$ cat config.mk
export PLATFORM = ihp-sg13g2
export DESIGN_NAME = xy_result_fifo_flat
export DESIGN_NICKNAME = d
export VERILOG_FILES = /design/src/rtl/xy_result_fifo_if.sv /design/src/rtl/xy_result_fifo.sv /design/src/flat_wrapper.sv
export SDC_FILE = /design/constraint.sdc
export NUM_CORES = 1
export LEC_CHECK = 0
export BUFFER_PORTS_ARGS = -buffer_cell sg13g2_buf_4
export CAP_MARGIN = 0
export CORE_MARGIN = 25
export CORE_UTILIZATION = 47
export DETAILED_ROUTE_END_ITERATION = 8
export PLACE_DENSITY_LB_ADDON = 0.1
export RECOVER_POWER = 100
export SYNTH_ARGS = -nofsm -noshare
export SYNTH_HDL_FRONTEND = slang
export SYNTH_SLANG_ARGS = --single-unit
$ cat constraint.sdc
create_clock -name clk -period 1.05 [get_ports clk]
set_clock_uncertainty 0.1 [all_clocks]
set_input_delay 0.1575 -clock clk [delete_from_list [all_inputs] [get_ports clk]]
set_output_delay 0.1575 -clock clk [all_outputs]
set_load 0.01 [all_outputs]
$ cat src/rtl/xy_result_fifo_if.sv
// ---------------------------------------------------------------------------
// xy_result_fifo_if
// Bundles the producer handshake, the consumer handshake and the status /
// statistics outputs of xy_result_fifo into one interface.
//   in_valid, x, y      : X/Y pair offered by the pipeline
//   out_ready           : consumer accepts the head entry
//   out_valid, out_x/y  : head entry presented to the consumer
//   level, full, empty  : occupancy status
//   overflow            : sticky "a pair was dropped" flag
//   cnt_x, cnt_y        : saturating tallies of accepted x=1 / y=1 pairs
// Modports: slave is the FIFO's view, master is the surrounding logic's view.
// ---------------------------------------------------------------------------
interface xy_result_fifo_if #(
  parameter int DEPTH = 4,
  parameter int CNT_W = 8
);
  logic                         in_valid;
  logic                         x;
  logic                         y;
  logic                         out_ready;
  logic                         out_valid;
  logic                         out_x;
  logic                         out_y;
  logic [$clog2(DEPTH+1)-1:0]   level;
  logic                         full;
  logic                         empty;
  logic                         overflow;
  logic [CNT_W-1:0]             cnt_x;
  logic [CNT_W-1:0]             cnt_y;

  modport slave (
    input  in_valid, x, y, out_ready,
    output out_valid, out_x, out_y, level, full, empty, overflow, cnt_x, cnt_y
  );

  modport master (
    output in_valid, x, y, out_ready,
    input  out_valid, out_x, out_y, level, full, empty, overflow, cnt_x, cnt_y
  );
endinterface

$ cat src/rtl/xy_result_fifo.sv
// ---------------------------------------------------------------------------
// xy_result_fifo
// Captures the X/Y result pair produced by the pipeline each clock, buffers it
// in a small first-word-fall-through FIFO and hands it to a consumer over a
// valid/ready handshake. A pair offered while the FIFO is full and not being
// popped is dropped and latches the sticky overflow flag.
// Ports:
//   clk      : rising-edge clock
//   reset_n  : synchronous, active-low reset
//   bus      : xy_result_fifo_if.slave (handshakes, status, statistics)
// Optional feature macro: XY_SINK_STATS_EN
//   defined   -> cnt_x/cnt_y count accepted pairs with x=1 / y=1, saturating
//   undefined -> cnt_x/cnt_y are tied to zero, no counter logic
// ---------------------------------------------------------------------------
module xy_result_fifo #(
  parameter int DEPTH = 4,
  parameter int CNT_W = 8
) (
  input  logic              clk,
  input  logic              reset_n,
  xy_result_fifo_if.slave   bus
);
  localparam int PTR_W = $clog2(DEPTH);
  localparam int LVL_W = $clog2(DEPTH + 1);
  localparam logic [LVL_W-1:0] FULL_LVL = LVL_W'(DEPTH);

  logic [1:0]       mem_q [DEPTH];
  logic [PTR_W-1:0] wrPtr_q, wrPtr_d;
  logic [PTR_W-1:0] rdPtr_q, rdPtr_d;
  logic [LVL_W-1:0] level_q, level_d;
  logic             overflow_q, overflow_d;
  logic             full, empty, pop, push, drop;
  logic [1:0]       head;

  // Status comes only from the occupancy register, so full/empty/level have
  // no combinational path from in_valid or out_ready.
  assign full  = (level_q == FULL_LVL);
  assign empty = (level_q == '0);

  // A full FIFO still accepts a pair when the head leaves in the same cycle.
  assign pop  = !empty && bus.out_ready;
  assign push = bus.in_valid && (!full || pop);
  assign drop = bus.in_valid && full && !pop;

  // Next-state for pointers, occupancy and the sticky overflow flag.
  always_comb begin
    wrPtr_d    = wrPtr_q;
    rdPtr_d    = rdPtr_q;
    level_d    = level_q;
    overflow_d = overflow_q | drop;
    if (push) wrPtr_d = wrPtr_q + 1'b1;
    if (pop)  rdPtr_d = rdPtr_q + 1'b1;
    case ({push, pop})
      2'b10:   level_d = level_q + 1'b1;
      2'b01:   level_d = level_q - 1'b1;
      default: level_d = level_q;
    endcase
  end

  always_ff @(posedge clk) begin
    if (!reset_n) begin
      wrPtr_q    <= '0;
      rdPtr_q    <= '0;
      level_q    <= '0;
      overflow_q <= 1'b0;
    end else begin
      wrPtr_q    <= wrPtr_d;
      rdPtr_q    <= rdPtr_d;
      level_q    <= level_d;
      overflow_q <= overflow_d;
    end
  end

  // Storage needs no reset: stale entries are never visible because the
  // occupancy counter gates out_valid and the output data.
  always_ff @(posedge clk) begin
    if (reset_n && push) mem_q[wrPtr_q] <= {bus.x, bus.y};
  end

  assign head          = mem_q[rdPtr_q];
  assign bus.out_valid = !empty;
  assign bus.out_x     = !empty && head[1];
  assign bus.out_y     = !empty && head[0];
  assign bus.level     = level_q;
  assign bus.full      = full;
  assign bus.empty     = empty;
  assign bus.overflow  = overflow_q;

`ifdef XY_SINK_STATS_EN
  logic [CNT_W-1:0] cntX_q, cntX_d;
  logic [CNT_W-1:0] cntY_q, cntY_d;

  // Only accepted pairs are counted; each counter sticks at all-ones.
  always_comb begin
    cntX_d = cntX_q;
    cntY_d = cntY_q;
    if (push && bus.x && (cntX_q != '1)) cntX_d = cntX_q + 1'b1;
    if (push && bus.y && (cntY_q != '1)) cntY_d = cntY_q + 1'b1;
  end

  always_ff @(posedge clk) begin
    if (!reset_n) begin
      cntX_q <= '0;
      cntY_q <= '0;
    end else begin
      cntX_q <= cntX_d;
      cntY_q <= cntY_d;
    end
  end

  assign bus.cnt_x = cntX_q;
  assign bus.cnt_y = cntY_q;
`else
  assign bus.cnt_x = '0;
  assign bus.cnt_y = '0;
`endif
endmodule

$ cat src/flat_wrapper.sv
// flat-port wrapper written by rule: the top's interface ports become plain ports
module xy_result_fifo_flat 
#(
  parameter int DEPTH = 4,
  parameter int CNT_W = 8
)
  (clk, reset_n, bus_in_valid, bus_x, bus_y, bus_out_ready, bus_out_valid, bus_out_x, bus_out_y, bus_level, bus_full, bus_empty, bus_overflow, bus_cnt_x, bus_cnt_y);
  xy_result_fifo_if #(.DEPTH(DEPTH), .CNT_W(CNT_W)) bus_i ();
  input  logic clk;
  input  logic reset_n;
  input wire logic [$bits(bus_i.in_valid)-1:0] bus_in_valid;
  input wire logic [$bits(bus_i.x)-1:0] bus_x;
  input wire logic [$bits(bus_i.y)-1:0] bus_y;
  input wire logic [$bits(bus_i.out_ready)-1:0] bus_out_ready;
  output wire logic [$bits(bus_i.out_valid)-1:0] bus_out_valid;
  output wire logic [$bits(bus_i.out_x)-1:0] bus_out_x;
  output wire logic [$bits(bus_i.out_y)-1:0] bus_out_y;
  output wire logic [$bits(bus_i.level)-1:0] bus_level;
  output wire logic [$bits(bus_i.full)-1:0] bus_full;
  output wire logic [$bits(bus_i.empty)-1:0] bus_empty;
  output wire logic [$bits(bus_i.overflow)-1:0] bus_overflow;
  output wire logic [$bits(bus_i.cnt_x)-1:0] bus_cnt_x;
  output wire logic [$bits(bus_i.cnt_y)-1:0] bus_cnt_y;
  assign bus_i.in_valid = bus_in_valid;
  assign bus_i.x = bus_x;
  assign bus_i.y = bus_y;
  assign bus_i.out_ready = bus_out_ready;
  assign bus_out_valid = bus_i.out_valid;
  assign bus_out_x = bus_i.out_x;
  assign bus_out_y = bus_i.out_y;
  assign bus_level = bus_i.level;
  assign bus_full = bus_i.full;
  assign bus_empty = bus_i.empty;
  assign bus_overflow = bus_i.overflow;
  assign bus_cnt_x = bus_i.cnt_x;
  assign bus_cnt_y = bus_i.cnt_y;
  xy_result_fifo #(.DEPTH(DEPTH), .CNT_W(CNT_W)) u_core (.clk(clk), .reset_n(reset_n), .bus(bus_i));
endmodule
== Yosys cells after proc, flatten, opt, wreduce, memory -nomap -nowiden ==
Memory sizes are Yosys's and may differ from the RTL's. A register that Yosys moved wholly into a read port is not among the register bits.
Index checks and enable logic that the tools add are counted.

* Bits in registers: 8
* Bits in writable memories: 8
* Output and inout port bits: 25
* Logic and storage cells: 31
* Memories kept: 1

* $add $sub $neg: 4
* Equal/unequal tests: 3
* Muxes and demuxes: 5
* Bitwise logic cells: 1
* Reductions and logical operators: 13

{| class="wikitable"
|+ Memories
! memory !! words !! width !! read ports !! clocked after memory_dff !! write ports !! RTL line !! text
|-
| u_core.mem_q || 4 || 2 || 1 || 1 || 1 || xy_result_fifo.sv:27 || <nowiki>logic [1:0] mem_q [DEPTH];</nowiki>
|}

{| class="wikitable"
|+ Operators by type and width
! operator !! count
|-
| logical AND 1 bit || 7
|-
| case mux 3 bit (2 select lines) || 1
|-
| adder 2 x 1 -> 2 bit (second input constant) || 2
|-
| two-way mux 2 bit || 2
|-
| adder 3 x 1 -> 3 bit (second input constant) || 1
|-
| equality test 3 bit (second input constant) || 1
|-
| zero test 1 bit || 3
|-
| zero test 3 bit || 1
|-
| subtractor 3 x 1 -> 3 bit (second input constant) || 1
|-
| equality test 2 x 1 -> 1 bit (second input constant) || 1
|-
| equality test 2 bit (second input constant) || 1
|-
| two-way mux 1 bit || 2
|-
| nonzero test 2 bit || 1
|-
| logical OR 1 bit || 1
|-
| OR 1 bit || 1
|}

== Longest topological paths before layout ==
Gate-level depths: netlist of the first run.

* Depth after elaboration: 8
* Depth in mapped cells: 7
* Mapped depth without buffers: 6

== Worst setup path after synthesis of the first run ==
OpenSTA, ideal clock, no wires.

* Path kind: reg2reg
* Start point: register u_core.level_q[1], in the netlist u_core.bus.level[1]
* End point: register with a tool-made name
* Library setup time: 0.119 ns
* Data arrival time: 0.829 ns
* Data required time: 0.831 ns
* Setup slack: 0.003 ns
* Stages on the path, launching flop included: 8
* Buffers on the path: 1
* Period minus slack after synthesis: 1.047 ns
* Path through: dfrbpq_1 -> buf_16 -> or2_2 -> nor2_2 -> inv_2 -> nand3_1 -> xnor2_1 -> and2_1

{| class="wikitable"
|+ RTL lines
! element !! RTL line !! text
|-
| start, declared || xy_result_fifo.sv:30 || <nowiki>logic [LVL_W-1:0] level_q, level_d;</nowiki>
|-
| start signal, assigned || xy_result_fifo.sv:69 || <nowiki>level_q <= level_d;</nowiki>
|}

== Final worst setup path of the first run ==
* Start point: register u_core.level_q[2], in the netlist u_core.bus.level[2]
* End point: output port bus_full

* Cells in the longest elaborated chain, start to end: 1

{| class="wikitable"
|+ RTL lines
! element !! RTL line !! text
|-
| equality test 3 bit || xy_result_fifo.sv:37 || <nowiki>assign full = (level_q == FULL_LVL);</nowiki>
|-
| end, declared || flat_wrapper.sv:19 || <nowiki>output wire logic [$bits(bus_i.full)-1:0] bus_full;</nowiki>
|}

Every way passes these cells.

==> results of run 1 <==
-- how the worst max path moves through the flow --
stage	cells after the start	endpoint	slack [ps]	from
after floorplan	7	register	3	u_core.bus.level[1]$_SDFFE_PN0P_
after global placement	6	u_core.bus.level[1]$_SDFFE_PN0P_	6	bus_out_ready
after detailed placement	6	u_core.bus.level[1]$_SDFFE_PN0P_	-0.2	bus_out_ready
after CTS	5	bus_out_x	-40	u_core.bus.level[1]$_SDFFE_PN0P_
after global routing	5	bus_out_y	-100	u_core.bus.level[2]$_SDFFE_PN0P_
final	4	bus_full	-30	u_core.bus.level[2]$_SDFFE_PN0P_
-- per-layer routing --
metal	track usage	up-vias	wire, microns
Metal5	0	-	0
Metal4	0	0	130
Metal3	0.0690	27	1690
Metal2	0.0899	313	1560
Metal1	-	412	-
-- timing repair --
item,CTS,global route
cloned,0,0
resized for setup,9,4
endpoints found under the setup margin,4,21
pin swaps,2,7
setup buffers,4,3
-- synthesized netlist by cell type, types with 2 or more instances --
cell	count	area [sq um]
nand3_1	5	45.4
a21oi_2	2	29.0
mux4_1	2	76.2
and2_1	7	63.5
a221oi_1	2	29.0
buf_1	17	123
mux2_1	8	145
dfrbpq_1	18	882
nand4_1	3	32.7
xnor2_1	4	58.1
inv_1	4	21.8
a21oi_1	2	18.1
nor2_2	2	21.8
nor2_1	3	21.8
nor2b_1	7	63.5
nand2_1	3	21.8
o21ai_1	2	18.1
-- report_power, final --
part           internal, uW  total [uW]  switching, uW
logic                   149         257            108
registers              1070        1110           39.4
clock network           100         252            152
-- worst reg2reg max path, stage by stage (launching register included) --
cell and delay (ps):
dfrbpq_2 200, buf_1 100, nor2_2 70, a21oi_2 100, nand3_1 160, mux2_1 170
-- cell type report --
| cell class | instances | area (sq um) |
|---|---|---|
| Clock buffer | 5 | 45.4 |
| Clock inverter | 2 | 10.9 |
| Fill cell | 195 | 1420 |
| Inverter | 5 | 32.7 |
| Multi-Input combinational cell | 59 | 737 |
| Sequential cell | 18 | 887 |
| Tie cell | 34 | 247 |
| Timing Repair Buffer | 32 | 368 |
-- metrics by stage --
step / total power [uW] / hold slack (ps) / cell area, sq um
detailed placement: 1360 / 198 / 2180
floorplan: 1300 / 189 / 2080
CTS: 1620 / 25.5 / 2300
global route: 1700 / 10.2 / 2330
finish: 1620 / 28.1 / 2330
global placement: 1360 / 191 / 2180
-- cell usage in the layout (no fill, tap or decap), types with 4 or more instances in the layout --
cell type  Yosys  routed
tiehi          1      18
tielo          1      16
dfrbpq_1      18      15
buf_1         17      12
buf_4          0      11
buf_2          0      10
mux2_1         8       8
and2_1         7       7
nor2b_1        7       6
inv_1          4       6
nand3_1        5       5
xnor2_1        4       4
-- cells by family (layout without fill, tap and decap cells) --
| logic type | Yosys count | count (layout) | synth area share |
|---|---|---|---|
| multiplexers | 11 | 11 | 0.130 |
| buffers and inverters | 24 | 44 | 0.120 |
| AO/OA/AOI/OAI | 9 | 9 | 0.0578 |
| AND/OR/NAND/NOR | 35 | 35 | 0.176 |
| other | 2 | 34 | 0.00784 |
| flip-flops | 18 | 18 | 0.476 |
| XOR/XNOR | 4 | 4 | 0.0314 |
==> flow_summary.toml, run 1 <==
[run_status]
status = "finished with violations"
violations = "negative setup slack"

[timing]
rsz0062_at_grt = "yes"
finalCriticalPeriod_ps = 1080
timing.setup.tns_ps = -54.2
hold_violations = 0
drv_fanout = 0
layout_setup_ws_ps = -33.0
timing.fmax_mhz = 923
drv_slew = 0
finalCritPeriodShare = 1.03
tightest_slew_ps = 170
relSlewSlack = 0.932
setup_viol = 4

[clocking]
clk_pin_slew_ps = 60
cts_buffers = 5
insertion_delay_ps = 190
clock-sinks = 18
cts.path.max_buffers = 2
h-tree-depth = 2
cts_root_buf = "buf_2"
cts_hold_buf = 0
cts_tree = "done"

[floorplanning]
tap_cells = 0
coreArea_sq_um = 3740
start_util = 0.494
die_x_microns = 113
die_h_microns = 113
die-area_sq_um = 12700
rows = 16
ios = 31

[worst_setup_path]
crit_path_start_kind = "register"
crit_fanout = 3
worst_path_most_repeated_cell = "nor2b_2"
reg2reg_depth = 5
slowest_stage = "dfrbpq_2"
worstReg2RegStart = "u_core.bus.level[1]$_SDFFE_PN0P_"
cp.arrival_ps = 830
crit_path_end_kind = "primary output"
crit_chain = "nor2b_2, buf_2, nor2b_2, buf_8"
path_delay_family = "simple AND/OR/NAND/NOR gates"
critical_path_class = "reg2out"
max_stage_delay_ps = 210
ff2ff_setup_slack_ps = 30
path_buf_inv = 2
cp.required_ps = 790
timing.rr.end = "u_core.mem_q[1][0]$_DFFE_PP_"

[detailed_routing]
wl_microns = 3380
ant_nets = 0
drtIter0Drc = 61
num_vias = 752
wl_per_cell_microns = 21.8
drcViolationCount = 0
vias_per_cell = 4.85
dr.pass1.iters = 4

[power_and_ir_drop]
vdd_drop_max_v = 0.00712
leakage_uw = 0.102
power_density_nw_per_um2 = 695

[finish]
fin_util = 0.622
drive_gt1_frac = 0.232
diodes = 0
layout-area-overhead-vs-synth_pct = 25.8
stdcell_count = 155
nNetsFinal = 161

[global_routing]
grt-ovfl-total = 0
first_global_vias = 799
grt_pass1_wl_microns = 5150
grtUsageTotal = 0.0392
antenna_found_initial = 0
grt_max_degree = 9

[placement]
numPlacedInstances = 141
port_buffers = 14
place_congestion = 0.506
pre_cts_ws_ps = -0.244
dp_hpwl_microns = 2720

[worst_hold_path]
hold_path_depth = 2
min_path_type = "in2reg"
holdCritStartpoint = "reset_n"
hold_path_end = "u_core.wrPtr_q[1]$_SDFFE_PN0P_"

[logic_synthesis]
ys_seq_area_frac = 0.476
syn_area_sq_um = 1850
synth_seq_cells = 18
synth_cells = 103
yosysWarningCount = 1
synth.distinct_cells = 29
synth.avg_cell_area_sq_um = 18.0
synthFlopType = "dfrbpq_1"

[job]
drv_cap = 0
No activity file was read; power rests on OpenSTA's default activity.
==> run 2: changes to the inputs <==
- PLACE_DENSITY: not set -> 0.73
- PLACE_DENSITY_LB_ADDON: 0.1 -> not set
- SETUP_SLACK_MARGIN: not set -> 0.1
==> run 2 against run 1 <==
Against the previous run: the flow still finishes with violations (negative setup slack); worst hold slack better by 20 ps; clock-buffer cell count is 1 higher; global-route usage is 0.21 points higher; die area stayed put; critical path depth is 3 higher; sequential share of layout area is 2.5 points lower; cell count is 7.7% higher; utilization is 4.3 points higher; power is 2.3% higher; first-iteration DRC count is 57% higher; cell area is 6.9% higher; fmax is 0.45% higher; critical path type is now reg2reg; critical endpoint is now u_core.mem_q[2][0]$_DFFE_PP_.
==> flow_summary.toml, run 2 (synthesis results as in run 1) <==
[clocking]
clock-sinks = 18
cts_tree = "done"
cts.path.max_buffers = 2
cts_buffers = 5
insertion_delay_ps = 180
clk_pin_slew_ps = 60
cts_hold_buf = 0
cts_root_buf = "buf_2"
h-tree-depth = 2

[detailed_routing]
num_vias = 806
drcViolationCount = 0
drtIter0Drc = 96
wl_per_cell_microns = 22.0
wl_microns = 3680
ant_nets = 0
vias_per_cell = 4.83
dr.pass1.iters = 4

[floorplanning]
die_x_microns = 113
rows = 16
ios = 31
die_h_microns = 113
start_util = 0.494
coreArea_sq_um = 3740
die-area_sq_um = 12700
tap_cells = 0

[placement]
dp_hpwl_microns = 2550
numPlacedInstances = 134
place_congestion = 0.500
port_buffers = 14
placement.cell_area_sq_um = 2130

[power_and_ir_drop]
power_density_nw_per_um2 = 665
vdd_drop_max_v = 0.00600
leakage_uw = 0.0957

[job]
drv_cap = 0

[worst_setup_path]
slowest_stage = "dfrbpq_1"
timing.rr.end = "u_core.mem_q[2][0]$_DFFE_PP_"
worst_path_most_repeated_cell = "buf_2"
cp.required_ps = 1020
reg2reg_depth = 7
path_buf_inv = 3
worstReg2RegStart = "u_core.bus.level[1]$_SDFFE_PN0P_"
max_stage_delay_ps = 190
ff2ff_setup_slack_ps = -30
crit_path_start_kind = "register"
path_delay_family = "buffers and inverters"
crit_fanout = 4
cp.arrival_ps = 1040
critical_path_class = "reg2reg"
crit_chain = "buf_2, buf_8, nor2_2, a21oi_2, nand4_1, buf_2, mux2_1"
crit_path_end_kind = "register"
cp.depth = 7

[timing]
hold_violations = 0
finalCriticalPeriod_ps = 1080
timing.setup.tns_ps = -104
relSlewSlack = 0.933
rsz0062_at_grt = "yes"
finalCritPeriodShare = 1.03
layout_setup_ws_ps = -28.2
drv_fanout = 0
hold_ws_ps = 47.9
tightest_slew_ps = 169
timing.fmax_mhz = 928
setup_viol = 7
drv_slew = 0

[global_routing]
grtUsageTotal = 0.0412
antenna_found_initial = 0
first_global_vias = 811
grt_pass1_wl_microns = 5500
grt-ovfl-total = 0
grt_max_degree = 9

[finish]
drive_gt1_frac = 0.246
nFillCells = 186
stdcell_count = 167
layout-area-overhead-vs-synth_pct = 34.5
diodes = 0
fin_area_sq_um = 2490
nNetsFinal = 172
mostFrequentLayoutCells = "buf_1, tiehi, tielo, dfrbpq_1, buf_2"
final_common_cell = "buf_1"
fin_util = 0.665

[worst_hold_path]
hold_path_depth = 2
min_path_type = "in2reg"
holdCritStartpoint = "reset_n"
hold_path_end = "u_core.bus.overflow$_SDFF_PN0_"

[run_status]
violations = "negative setup slack"
status = "finished with violations"
==> run 2: changes by cell type in the layout (fill, tap and decap cells not counted), sizes merged <==
cell	delta
dlygate4sd1	-1
buf	+13
==> run 2: worst reg2reg max path, stage delays in order (launching register included) <==
cell	delay, ps
dfrbpq_1	190
buf_2	80
buf_8	80
nor2_2	120
a21oi_2	100
nand4_1	50
buf_2	90
mux2_1	150
==> run 2: per-layer routing <==
| metal | wire length (microns) | global-route usage |
|---|---|---|
| Metal5 | 0 | 0 |
| Metal4 | 91 | 0 |
| Metal3 | 1590 | 0.0638 |
| Metal2 | 1990 | 0.106 |
==> run 2: final cells by class <==
cell class | count | area, sq um | area share
Multi-Input combinational cell | 59 | 740 | 0.297
Timing Repair Buffer | 43 | 523 | 0.210
Inverter | 5 | 29.0 | 0.0117
Clock buffer | 6 | 52.6 | 0.0211
Tie cell | 34 | 247 | 0.0991
Clock inverter | 2 | 10.9 | 0.00437
Sequential cell | 18 | 887 | 0.356
==> run 2: repair_timing <==
| action | 4_1_cts | 5_1_grt |
|---|---|---|
| setup buffers | 19 | 6 |
| setup endpoints to repair | 18 | 25 |
| pin swaps | 10 | 5 |
| resized for setup | 10 | 6 |
==> run 2: metrics by stage <==
step / worst slack (ps) / total power [uW]
finish: -28.2 / 1660
global route: -98.9 / 1730
CTS: -20.4 / 1640
detailed placement: 45.7 / 1360
global placement: 65.3 / 1360
floorplan: 34.6 / 1300
==> run 2: worst max-delay path by stage <==
| stage | start | endpoint | slack (ps) |
|---|---|---|---|
| 3_3_place_gp | u_core.bus.level[2]$_SDFFE_PN0P_ | u_core.mem_q[0][0]$_DFFE_PP_ | 70 |
| 6_report | u_core.bus.level[1]$_SDFFE_PN0P_ | u_core.mem_q[2][0]$_DFFE_PP_ | -30 |
| 3_5_place_dp | u_core.bus.level[2]$_SDFFE_PN0P_ | u_core.mem_q[0][1]$_DFFE_PP_ | 50 |
| 5_1_grt | u_core.bus.level[1]$_SDFFE_PN0P_ | u_core.mem_q[2][1]$_DFFE_PP_ | -100 |
| 2_1_floorplan | u_core.bus.level[1]$_SDFFE_PN0P_ | register | 30 |
| 4_1_cts | u_core.bus.level[1]$_SDFFE_PN0P_ | bus_out_x | -20 |
==> run 2: power by group <==
group	internal, uW	switching [uW]
registers	1070	44.8
logic	166	112
clock network	111	153
==> run 3: changes to the inputs <==
- BUFFER_PORTS_ARGS: -buffer_cell sg13g2_buf_4 -> -buffer_cell sg13g2_buf_1
- CORE_MARGIN: 25 -> 30
- SLEW_MARGIN: not set -> 20
==> run 3 against run 2 <==
Against the previous run: the run still ends with negative setup slack unresolved; setup slack gained 21 ps; cell area down 8.7%; global-route usage down 0.73 points; routed wire length fell by 0.52%; register-to-register slack improved by 20 ps; via count fell by 6.8%; clock-buffer cell count unchanged; first-iteration DRC count shrank 72%; critical path depth decreased by 4; non-clock buffer count decreased by 6; fmax is 2.0% higher; sequential share of layout area is 3.5 points higher.
==> flow_summary.toml, run 3 (synthesis results as in run 1) <==
[detailed_routing]
drcViolationCount = 0
drtIter0Drc = 27
wl_per_cell_microns = 22.7
ant_nets = 0
vias_per_cell = 4.66
dr.pass1.iters = 3
wl_microns = 3660
num_vias = 751

[floorplanning]
die-area_sq_um = 15100
tap_cells = 0
ios = 31
die_h_microns = 123
rows = 16
start_util = 0.490
coreArea_sq_um = 3770
die_x_microns = 123

[finish]
diodes = 0
multi_input_area_sq_um = 740
final_common_cell = "buf_1"
nNetsFinal = 166
fin_util = 0.602
layout-area-overhead-vs-synth_pct = 22.8
layout.area.seq_sq_um = 889
mostFrequentLayoutCells = "buf_1, tiehi, tielo, buf_2, dfrbpq_1"
drive_gt1_frac = 0.199
stdcell_count = 161
nFillCells = 207

[placement]
place_congestion = 0.522
pre_cts_ws_ps = 21.4
numPlacedInstances = 137
dp_hpwl_microns = 2880
port_buffers = 14

[worst_setup_path]
ff2ff_setup_slack_ps = -7
cp.required_ps = 790
crit_path_end_kind = "primary output"
cp.arrival_ps = 800
crit_fanout = 2
crit_path_start_kind = "register"
critical_path_class = "reg2out"

[global_routing]
grt_max_degree = 9
grt-ovfl-total = 0
antenna_found_initial = 0
first_global_vias = 845
grt_pass1_wl_microns = 5560
grtUsageTotal = 0.0339

[timing]
relSlewSlack = 0.923
drv_fanout = 0
finalCriticalPeriod_ps = 1060
drv_slew = 0
hold_violations = 0
finalCritPeriodShare = 1.01
rsz0062_at_grt = "yes"
setup_viol = 3
timing.fmax_mhz = 946
hold_ws_ps = 105
layout_setup_ws_ps = -7.00
tightest_slew_ps = 192

[clocking]
insertion_delay_ps = 190
cts_buffers = 5
clk_pin_slew_ps = 70
cts.path.max_buffers = 2
clock-sinks = 18
cts_root_buf = "buf_2"
cts_tree = "done"
h-tree-depth = 2

[run_status]
violations = "negative setup slack"
status = "finished with violations"

[power_and_ir_drop]
leakage_uw = 0.104
power_density_nw_per_um2 = 713
vdd_drop_max_v = 0.00573
power_uw = 1620

[job]
drv_cap = 0

[worst_hold_path]
min_path_type = "in2reg"
[run 3: changes by cell type in the layout (fill, tap and decap cells not counted), sizes merged]
| cell | delta |
|---|---|
| buf | -5 |
| dlygate4sd2 | -1 |
[run 3: area by class of cell]
type,count,area share
Sequential cell,18,0.391
Multi-Input combinational cell,59,0.326
Timing Repair Buffer,37,0.134
Tie cell,34,0.109
Clock buffer,6,0.0231
Inverter,5,0.0128
Clock inverter,2,0.00479
[run 3: where the power goes]
group / total (uW) / internal [uW] / switching (uW)
sequential: 1110 / 1070 / 43.0
clock: 265 / 111 / 154
combinational: 243 / 130 / 113
[run 3: final timing paths]
| check | start | endpoint | cells past startpoint |
|---|---|---|---|
| worst min register to register | u_core.bus.overflow$_SDFF_PN0_ | u_core.bus.overflow$_SDFF_PN0_ | 2 |
| worst max-delay path | register | bus_out_x | 3 |
| worst max register to register | u_core.bus.level[2]$_SDFFE_PN0P_ | u_core.mem_q[0][0]$_DFFE_PP_ | 6 |
| worst min-delay path | bus_x | u_core.mem_q[0][1]$_DFFE_PP_ | 2 |
[run 3: per-layer routing]
layer | track usage | vias up | routed length, microns
Metal4 | 0 | 0 | 30
Metal1 | - | 424 | -
Metal2 | 0.0763 | 321 | 1880
Metal3 | 0.0609 | 6 | 1740
Metal5 | 0 | - | 0
[run 3: worst max-delay path: stages (launching register included)]
cell and delay [ps]:
dfrbpq_2 220, mux4_1 230, and2_1 80, buf_2 80
[run 3: what timing repair did]
item | in CTS | in global routing
pin swaps | 7 | 4
setup buffers | 9 | 7
setup endpoints to repair | 18 | 22
hold buffers | 0 | 0
resized for setup | 9 | 5
[run 3: stage by stage]
step | setup TNS (ps) | instance area [sq um]
final | -15.9 | 2270
after global routing | -805 | 2270
after CTS | -58.0 | 2200
after detailed placement | 0 | 2050
after global placement | 0 | 2050
after floorplan | 0 | 2090
